===== src/rtl/risc16b_mem_arbiter.sv =====
// rtl/risc16b_mem_arbiter.sv - CPU-priority cycle-stealing arbiter for the risc16b data memory
module risc16b_mem_arbiter #(
  parameter int STARVE_LIMIT = 8,
  parameter int CNT_W        = 8
) (
  input  logic        clk,
  input  logic        rst,
  // CPU data port (never stalled)
  input  logic [15:0] cpu_addr,
  input  logic        cpu_oe,
  input  logic [15:0] cpu_wdata,
  input  logic [1:0]  cpu_we,
  output logic [15:0] cpu_rdata,
  // host request channel
  input  logic        h_req_valid,
  output logic        h_req_ready,
  input  logic [15:0] h_req_addr,
  input  logic [15:0] h_req_wdata,
  input  logic [1:0]  h_req_we,
  // host response channel
  output logic        h_rsp_valid,
  input  logic        h_rsp_ready,
  output logic [15:0] h_rsp_rdata,
  // shared memory port
  output logic [15:0] m_addr,
  output logic [1:0]  m_we,
  output logic [15:0] m_wdata,
  input  logic [15:0] m_rdata,
  // status
  output logic        host_grant,
  output logic        starve
);

  typedef enum logic [1:0] {
    IDLE = 2'd0,
    PEND = 2'd1,
    RESP = 2'd2
  } state_t;

  localparam logic [CNT_W-1:0] LIMIT = CNT_W'(STARVE_LIMIT);

  state_t      state;
  state_t      state_next;

  logic        cpu_busy;
  logic [15:0] buf_addr;
  logic [15:0] buf_wdata;
  logic [1:0]  buf_we;
  logic [15:0] rsp_rdata;
  logic [CNT_W-1:0] cnt;

  // Loads see memory directly; the arbiter adds no latency on the CPU path.
  assign cpu_rdata = m_rdata;
  assign cpu_busy  = cpu_oe | (cpu_we != 2'b00);

  // Registered outputs are forced to zero while rst is high.
  assign h_rsp_rdata = rst ? 16'h0000 : rsp_rdata;
  assign starve      = !rst && (cnt == LIMIT);

  // State register.
  always_ff @(posedge clk) begin
    if (rst) begin
      state <= IDLE;
    end else begin
      state <= state_next;
    end
  end

  // Next-state and handshake/grant outputs; the host only gets cycles the CPU leaves idle.
  always_comb begin
    state_next  = state;
    h_req_ready = 1'b0;
    host_grant  = 1'b0;
    h_rsp_valid = 1'b0;
    if (!rst) begin
      case (state)
        IDLE: begin
          h_req_ready = 1'b1;
          if (h_req_valid) begin
            state_next = PEND;
          end
        end
        PEND: begin
          if (!cpu_busy) begin
            host_grant = 1'b1;
            state_next = RESP;
          end
        end
        RESP: begin
          h_rsp_valid = 1'b1;
          if (h_rsp_ready) begin
            state_next = IDLE;
          end
        end
        default: begin
          state_next = IDLE;
        end
      endcase
    end
  end

  // Memory port mux: CPU by default, request buffer only on a grant cycle.
  always_comb begin
    m_addr  = cpu_addr;
    m_we    = cpu_we;
    m_wdata = cpu_wdata;
    if (host_grant) begin
      m_addr  = buf_addr;
      m_we    = buf_we;
      m_wdata = buf_wdata;
    end
  end

  // Request buffer, response data capture and starvation counter.
  always_ff @(posedge clk) begin
    if (rst) begin
      buf_addr  <= 16'h0000;
      buf_wdata <= 16'h0000;
      buf_we    <= 2'b00;
      rsp_rdata <= 16'h0000;
      cnt       <= '0;
    end else begin
      if (state == IDLE && h_req_valid) begin
        buf_addr  <= h_req_addr;
        buf_wdata <= h_req_wdata;
        buf_we    <= h_req_we;
      end
      if (host_grant) begin
        rsp_rdata <= (buf_we == 2'b00) ? m_rdata : 16'h0000;
        cnt       <= '0;
      end else if (state == PEND && cnt != LIMIT) begin
        cnt <= cnt + CNT_W'(1);
      end
    end
  end

endmodule


===== config.mk =====
export PLATFORM = asap7
export DESIGN_NAME = risc16b_mem_arbiter
export DESIGN_NICKNAME = d
export VERILOG_FILES = /design/src/rtl/risc16b_mem_arbiter.sv
export SDC_FILE = /design/constraint.sdc
export NUM_CORES = 1
export LEC_CHECK = 0
export BUFFER_PORTS_ARGS = -buffer_cell BUFx2_ASAP7_75t_R
export CAP_MARGIN = 20
export CORE_MARGIN = 0.75
export CORE_UTILIZATION = 35
export CORNER = TC
export DETAILED_ROUTE_END_ITERATION = 8
export PLACE_DENSITY = 0.65
export SLEW_MARGIN = 40
export SYNTH_ARGS = -nofsm -noshare
export SYNTH_HDL_FRONTEND = slang
export SYNTH_SLANG_ARGS = --single-unit

===== constraint.sdc =====
# times in ps, capacitances in fF
create_clock -name clk -period 240 [get_ports clk]
set_input_delay 48 -clock clk [delete_from_list [all_inputs] [get_ports clk]]
set_output_delay 48 -clock clk [all_outputs]
set_load 0.5 [all_outputs]

==> results of run 1 <==
-- synthesized netlist by cell type, drive strengths merged --
library cell  number  area (um^2)
DFFHQN            60         17.5
OR4                3        0.306
OR5                1        0.117
OA31               1        0.219
BUF               39         3.66
OR3                6        0.539
AO22               9         1.31
AO21               3        0.262
OAI21             36         4.20
XNOR2              1        0.160
NAND2             67         5.86
OR2                4        0.350
AO31               1        0.233
OA21               3        0.306
OA211             35         4.08
AO32               7        0.816
AND2               2        0.175
AND4               1        0.102
NOR2              18         1.57
NOR3               1        0.292
AND3               8        0.700
INV               20        0.889
AND5               2        0.233
-- logic make-up after synthesis --
logic type,Yosys count
xor+xnor,1
buf+inv,59
simple gates,113
compound gates,95
flops,60
-- critical path, stage by stage (launching register included) --
cell and delay [ps]:
DFFHQNx1 62, INVx2 11, OR4x2 48, BUFx6f 27, BUFx6f 32, OAI21x1 16
BUFx2 21
-- where the power goes --
group / internal [mW] / leakage (nW) / total, mW / switching (mW)
combinational: 0.0832 / 42.4 / 0.145 / 0.0619
clock: 0.151 / 2.63 / 0.258 / 0.107
sequential: 0.317 / 13.4 / 0.332 / 0.0150
total: 0.551 / 58.4 / 0.735 / 0.184
-- registers in the layout, summed over array words and instances, names as in the netlist --
name,count
state,2
rsp_rdata,16
buf_wdata,16
buf_we,2
cnt,8
buf_addr,16
-- layout make-up --
cell class | instances | area (um^2)
timing repair buffer | 198 | 16.8
tap | 82 | 2.39
clock inverter | 2 | 0.146
clock buffer | 13 | 1.84
fill | 610 | 61.1
sequential | 60 | 17.5
multi-input combinational | 211 | 23.0
inverter | 20 | 0.977
-- repair_timing --
action	in CTS	in global routing
endpoints found under the setup margin	58	85
gates resized for setup	35	24
cloned	9	4
pin swaps	10	5
setup buffers	7	4
hold buffers	0	0
-- how the worst max path moves through the flow --
stage               cells after the start           to  slack, ps      start
finish                                  6  m_wdata[13]        -91   state[1]
global route                            6  m_wdata[13]       -101   state[1]
CTS                                     6    m_addr[1]        -92   state[1]
detailed placement                      7    m_addr[1]        -62  cpu_we[1]
global placement                        7    m_addr[1]        -62  cpu_we[1]
floorplan                               6  m_wdata[10]        -12   state[1]
-- routing by layer --
metal  track usage, %  vias to the layer above  wire, um
M4               5.33                       67       164
M7                  0                        -         0
M2               18.0                     1870       414
M3               13.6                      296       472
M6                  0                        0         0
M1                  -                     1460         -
M5               2.62                        0        39
==> run metrics, run 1 <==
status finished, violations left; failing checks negative setup slack; clock-pin slew on the worst setup and hold paths 20 ps; Post-route DRC 0; Max Clock Skew 3.03 ps; WHS Endpoint rsp_rdata[0]; XOR/XNOR share of the synthesized area 0.365%; r2r startpoint state[1]; syn_area_per_cell 0.134 um^2; most frequent cells in the layout BUFx2, DFFHQNx1, NAND2x1, OAI21x1, OA211x2; Final Cycle Share 138%; CTS H-tree depth 3; Pwr Total 0.735 mW; CTS tree done; DR WL/cell 1.86 um; Worst EP required 192 ps; LEAKAGE 58.4 nW; layout overhead on the synthesized area 42.7%; Cell Rows 41; Longest Clk Path Bufs 2; Fmax achieved 3020 MHz; Setup Crit Path Kind flip-flop to output port; Syn Nets 417; simple-gate share of the synthesized area 23.4%; Crit. End Element output port; Distinct cells, synth 29; worst-path maximum fanout 18; Final setup viols 47; Placed Area 56.0 um^2; Clock Latency Late Sink 60 ps; Core ar. 124 um^2; Final Util 50.6%; total of max-cap violations 0; Ant. Diodes 0; Ys Warns 1; global-route wire length before repair 1.66 mm; CTS buffer count 9; die area 161 um^2; post-synthesis register bit count 60; Final Hold Vio Count 0; unrepaired setup endpoints after global routing yes; post-synthesis sequential area ratio 39.9%; Worst Hold Launch m_rdata[0]; Slew @ Worst Pin 98.8 ps; Total Wirelength 1.09 mm; slew margin rel. 69.1%; Pins Over Slew Limit 0; Nets 589; drt first pass iters 4; Initial Util 35.5%; dpl hpwl 738 um; GRT Overall Usage 7.97%; Tightest Hold Check Type input port to flip-flop; routability cong. 0.542; register-to-register setup slack -7 ps; WHS 7.53 ps; Final Cell Area 62.6 um^2; Die Y 12.7 um; first-iteration detailed-routing DRC count 80; CP startpoint kind flip-flop; most common cell after layout, fill and taps aside BUFx2; Worst Hold Path Cells 2; minimum clock period 331 ps; pin count of the biggest net entering global routing 40; Peak VDD IR 0.00626 V; largest family of logic cells by synthesized area compound AO/OA/AOI/OAI gates; Setup TNS -3142 ps; PD cells 11700 mW/mm^2; Gate Count Post-Synth 328; reg2reg end buf_wdata[1]; io pins 159; Place WS -62.4 ps; worst r2r path cells 7; Placed Cells 548; die width 12.7 um; Crit path arrival time 283 ps; share of layout cells above drive strength 1 57.7%; clock net sink count 60; Overflow after GRT 0; via density per instance 6.30; vias 3693; Adder-Cell Fraction of Synth Area 0%; post-route ant nets 0; compound-cell area share of the yosys netlist 26.0%; Post-Layout Cell Count 586; IO buf count 158; clk root buf BUFx4; post-synthesis cell area 43.9 um^2; Final WS setup -90.6 ps; vias in the first global route 3528
Note: power is estimated with default switching activity, not from simulation.
==> run 2, diff against run 1 <==
--- a/config.mk
+++ b/config.mk
@@ -7,11 +7,12 @@
 export LEC_CHECK = 0
 export BUFFER_PORTS_ARGS = -buffer_cell BUFx2_ASAP7_75t_R
 export CAP_MARGIN = 20
-export CORE_MARGIN = 0.75
 export CORE_UTILIZATION = 35
 export CORNER = TC
 export DETAILED_ROUTE_END_ITERATION = 8
+export GPL_ROUTABILITY_DRIVEN = 0
 export PLACE_DENSITY = 0.65
+export REMOVE_ABC_BUFFERS = 1
 export SLEW_MARGIN = 40
 export SYNTH_ARGS = -nofsm -noshare
 export SYNTH_HDL_FRONTEND = slang
==> run metrics, run 2 (synthesis results as in run 1) <==
Post-route DRC 0 (unchanged); first-iteration detailed-routing DRC count 76 (-5.0%); share of layout cells above drive strength 1 57.4% (-0.37 points); minimum clock period 320 ps (-10.4 ps); Peak VDD IR 0.00579 V (-7.4%); Cell Rows 41 (unchanged); Post-Layout Cell Count 591 (+0.85%); CTS buffer count 9 (unchanged); clk root buf BUFx4; Overflow after GRT 0 (unchanged); Core ar. 123 um^2 (-0.48%); Setup Crit Path Kind flip-flop to output port; PD cells 11300 mW/mm^2 (-3.8%); Worst EP required 192 ps (about the same); die width 13.2 um (+3.9%); die area 174 um^2 (+8.0%); most common cell after layout, fill and taps aside BUFx2; most frequent cells in the layout BUFx2, DFFHQNx1, NAND2x1, OAI21x1, OA211x2; LEAKAGE 58.9 nW (+0.91%); Longest Clk Path Bufs 2 (unchanged); WHS 7.13 ps (-0.400 ps); Die Y 13.2 um (+3.9%); Max Clock Skew 3.75 ps (+0.723 ps); clock net sink count 60 (unchanged); Ant. Diodes 0 (unchanged); Final Cycle Share 133% (-4.3 points); Placed Cells 556 (+1.5%); Final setup viols 61 (+30%); Crit path arrival time 272 ps (-10 ps); IO buf count 158 (unchanged); via density per instance 6.12 (-2.9%); Final Hold Vio Count 0 (unchanged); global-route wire length before repair 1.63 mm (-1.8%); Pins Over Slew Limit 0 (unchanged); layout overhead on the synthesized area 43.4%; pin count of the biggest net entering global routing 30 (-25%); Initial Util 35.6% (+0.17 points); vias in the first global route 3571 (+1.2%); io pins 159 (unchanged); GRT Overall Usage 7.13% (-0.84 points); biggest regs buf_addr (16), buf_wdata (16), rsp_rdata (16); clock-pin slew on the worst setup and hold paths 20 ps (about the same); slew margin rel. 77.8% (+8.6 points); Nets 594 (+0.85%); Crit. End Element output port; status finished, violations left; Total Wirelength 1.08 mm (-0.92%); Fmax achieved 3120 MHz (+3.3%); Tightest Hold Check Type input port to flip-flop; vias 3618 (-2.0%); Hold Buf Count CTS 0 (unchanged); Final WS setup -80.2 ps (+10.4 ps); failing checks negative setup slack; worst-path maximum fanout 9 (-9); post-route ant nets 0 (unchanged); CTS H-tree depth 3 (unchanged); total of max-cap violations 0 (unchanged); DR WL/cell 1.83 um (-1.8%); dpl hpwl 780 um (+5.7%); unrepaired setup endpoints after global routing yes; CTS tree done; Slew @ Worst Pin 71.2 ps (-27.7 ps); CP startpoint kind flip-flop; Clock Latency Late Sink 60 ps (about the same); drt first pass iters 3 (-1)
run 2: cell types whose count changed in the layout (fill, tap and decap cells not counted), moves of 2 or more:
cell | before | now
BUFx3 | 24 | 26
BUFx4f | 0 | 3
BUFx6f | 11 | 17
INVx2 | 3 | 1
INVx3 | 4 | 1
INVx4 | 0 | 2
NAND2x1 | 56 | 58
NAND2x2 | 11 | 9
run 2: worst paths after layout:
kind | startpoint | slack, ps | endpoint | cells after the start
max | state[1] | -80 | m_addr[5] | 7
min | m_rdata[1] | 7 | rsp_rdata[1] | 2
max reg2reg | state[0] | -12 | buf_we[1] | 7
min reg2reg | rsp_rdata[0] | 72 | rsp_rdata[0] | 2
run 2: power by group:
group          internal [mW]  leakage [nW]  switching (mW)
registers              0.317          13.4          0.0158
logic                 0.0895          43.4          0.0628
clock network          0.125          2.10           0.100
total                  0.532          58.9           0.179
run 2: through the flow:
step                setup WS, ps  setup TNS (ps)  cell area (um^2)  utilization (%)  total power, mW
floorplan                   -250          -14322              40.2                -            0.413
global placement           -51.4           -2491              57.1             46.4            0.469
detailed placement         -53.2           -2611              57.1             46.4            0.470
CTS                        -80.3           -2742              59.7             48.5            0.692
global route               -93.4           -3569              62.9             51.1            0.736
finish                     -80.2           -2868              62.9             51.1            0.711
run 2: worst max-delay path, cell delays in order (launching register included):
cell and delay [ps]:
DFFHQNx1 56, INVx1 14, OR4x1 37, BUFx6f 27, BUFx6f 26, NAND2x1 15, OAI21x1 13, BUFx2 20
run 2: cell type report:
cell class / count / area, um^2
repair buffers: 204 / 17.7
flip-flops and latches: 60 / 17.5
inverters: 20 / 1.01
clock buffers: 15 / 1.71
well taps: 82 / 2.39
fillers: 644 / 60.2
multi-input cells: 210 / 22.7
run 2: routing by layer:
| metal | up-vias | wire length, um | share of wire [%] | track usage [%] |
|---|---|---|---|---|
| M2 | 1815 | 428 | 40 | 15.6 |
| M1 | 1469 | - | - | - |
| M4 | 100 | 113 | 10 | 3.57 |
| M6 | 0 | 0 | 0 | 0 |
| M7 | - | 0 | 0 | 0 |
| M3 | 234 | 458 | 42 | 12.2 |
| M5 | 0 | 80 | 7.4 | 4.26 |
run 2: repair_timing:
action | CTS | global route
gates cloned | 0 | 8
pin swaps | 4 | 25
setup endpoints to repair | 53 | 80
gates resized for setup | 8 | 44
endpoints found under the hold margin | 0 | 0
setup buffers | 7 | 8
==> run 3, diff against run 2 <==
--- a/config.mk
+++ b/config.mk
@@ -7,11 +7,13 @@
 export LEC_CHECK = 0
 export BUFFER_PORTS_ARGS = -buffer_cell BUFx2_ASAP7_75t_R
 export CAP_MARGIN = 20
-export CORE_UTILIZATION = 35
+export CELL_PAD_IN_SITES_DETAIL_PLACEMENT = 1
+export CELL_PAD_IN_SITES_GLOBAL_PLACEMENT = 2
+export CORE_UTILIZATION = 26
 export CORNER = TC
 export DETAILED_ROUTE_END_ITERATION = 8
 export GPL_ROUTABILITY_DRIVEN = 0
-export PLACE_DENSITY = 0.65
+export PLACE_DENSITY_LB_ADDON = 0.1
 export REMOVE_ABC_BUFFERS = 1
 export SLEW_MARGIN = 40
 export SYNTH_ARGS = -nofsm -noshare
==> run metrics, run 3 (synthesis results as in run 1) <==
clock power share 31.9% (+0.2 points); failing checks negative setup slack; Crit. End Element output port; Longest Clk Path Bufs 2 (unchanged); Final setup viols 37 (-39%); via density per instance 5.99 (-2.1%); LEAKAGE 55.8 nW (-5.3%); Power Internal 0.507 mW (-4.7%); first-iteration detailed-routing DRC count 48 (-37%); logic gate share of total power 19.6% (-1.8 points); Die Y 15.0 um (+14%); vias 3573 (-1.2%); Final WS setup -81.7 ps (-1.48 ps); global-route wire length before repair 1.82 mm (+12%); share of layout cells above drive strength 1 54.6% (-2.8 points); Final Hold Vio Count 0 (unchanged); dpl hpwl 930 um (+19%); most common cell after layout, fill and taps aside BUFx2; Pwr Total 0.685 mW (-3.6%); Final Cycle Share 134% (+0.62 points); IO buf count 158 (unchanged); Total Wirelength 1.20 mm (+11%); Worst EP required 192 ps (about the same); final-layout fill cell count 1047 (+63%); Crit path arrival time 274 ps (about the same); CTS H-tree depth 3 (unchanged); PD cells 11200 mW/mm^2 (-0.78%); CTS tree done; Peak VDD IR 0.00237 V (-59%); slew margin rel. 79.5% (+1.7 points); die width 15.0 um (+14%); total of max-cap violations 0 (unchanged); vias in the first global route 3687 (+3.2%); CP Launch Point state[1]; worst-path maximum fanout 9 (unchanged); r2r startpoint state[1]; unrepaired setup endpoints after global routing yes; clock net sink count 60 (unchanged); Post-route DRC 0 (unchanged); GRT Overall Usage 6.44% (-0.70 points); drt first pass iters 4 (+1); proportion of power drawn by flip-flops and latches 48.5% (+1.6 points); io pins 159 (unchanged); Final Cell Area 61.2 um^2 (-2.8%); Slew @ Worst Pin 65.6 ps (-5.57 ps); clk root buf BUFx4; CP startpoint kind flip-flop; Overflow after GRT 0 (unchanged); Pins Over Slew Limit 0 (unchanged); post-route ant nets 0 (unchanged); Ant. Diodes 0 (unchanged); Fmax achieved 3110 MHz (-0.46%); Tightest Hold Check Type input port to flip-flop; Nets 586 (-1.3%); Setup Crit Path Kind flip-flop to output port; P_sw 0.178 mW (-0.31%); biggest regs buf_addr (16), buf_wdata (16), rsp_rdata (16); CTS buffer count 9 (unchanged); Clock Latency Late Sink 61 ps (about the same); sw frac 26.0% (+0.85 points); Core ar. 164 um^2 (+34%); Placed Area 57.8 um^2 (+1.2%); DR WL/cell 2.01 um (+10%); Max Clock Skew 3.17 ps (-0.583 ps); status finished, violations left; minimum clock period 322 ps (+1.48 ps); Worst Hold Launch m_rdata[9]; die area 225 um^2 (+29%); clock-pin slew on the worst setup and hold paths 20 ps (about the same); layout overhead on the synthesized area 39.4%; pin count of the biggest net entering global routing 23 (-23%); most frequent cells in the layout BUFx2, NAND2x1, DFFHQNx1, OAI21x1, OA211x2; Cell Rows 47 (+15%); Initial Util 26.7% (-9.0 points)
-- run 3: cell types whose count changed in the layout (fill, tap and decap cells not counted), moves of 3 or more --
cell / previous run / this run
BUFx4f: 3 / 6
NAND2x1: 58 / 67
NAND2x2: 9 / 0
BUFx6f: 17 / 12
BUFx12f: 6 / 3
-- run 3: power groups by stage --
| stage | Clock (mW) | Combinational [mW] | Sequential [mW] |
|---|---|---|---|
| 3_5_place_dp | 0 | 0.129 | 0.344 |
| 4_1_cts | 0.225 | 0.131 | 0.333 |
| 6_report | 0.219 | 0.134 | 0.332 |
| 2_1_floorplan | 0 | 0.0701 | 0.343 |
| 5_1_grt | 0.236 | 0.143 | 0.333 |
| 3_3_place_gp | 0 | 0.128 | 0.344 |
-- run 3: critical path: stages (launching register included) --
cell and delay [ps]:
DFFHQNx1 57, INVx1 14, OR4x1 37, BUFx6f 27, BUFx6f 26, NAND2x1 15, OAI21x1 12, BUFx2 20
-- run 3: final timing paths --
check	endpoint	slack, ps	depth (start not counted)
setup reg to reg	buf_wdata[5]	6	6
setup / recovery	m_wdata[3]	-82	7
hold / removal	rsp_rdata[9]	6	2
hold reg to reg	rsp_rdata[4]	71	2
-- run 3: routing by layer --
| metal | GRT usage (%) | wire length [um] | vias up |
|---|---|---|---|
| M1 | - | - | 1454 |
| M4 | 3.01 | 94 | 108 |
| M3 | 11.7 | 525 | 198 |
| M7 | 0 | 0 | - |
| M2 | 13.0 | 473 | 1813 |
| M5 | 4.18 | 105 | 0 |
| M6 | 0 | 0 | 0 |
-- run 3: final cells by class --
type                    instances  area (um^2)  share of cell area [%]
clock buffers                  16         1.65                    2.69
inverters                      20        0.948                    1.55
multi-input cells             210         22.1                    36.2
flip-flops and latches         60         17.5                    28.6
well taps                      94         2.74                    4.48
repair buffers                196         16.2                    26.5
-- run 3: what timing repair did --
item | CTS | global route
cloned | 0 | 3
setup buffers | 5 | 0
pin swaps | 7 | 10
gates resized for setup | 8 | 17
endpoints found under the hold margin | 0 | 0
setup endpoints to repair | 46 | 83
hold buffers | 0 | 0
-- run 3: stage by stage --
stage / utilization [%] / worst slack (ps) / hold slack, ps / cells / setup TNS [ps]
final: 37.2 / -81.7 / 5.91 / 596 / -2809
after global routing: 37.2 / -98.1 / 0.746 / 596 / -3420
after CTS: 36.6 / -84.6 / 3.32 / 593 / -2885
after detailed placement: 35.2 / -52.3 / 71.4 / 572 / -2688
after global placement: 35.2 / -51.5 / 71.0 / 572 / -2551
after floorplan: - / -250 / 54.6 / 289 / -14322
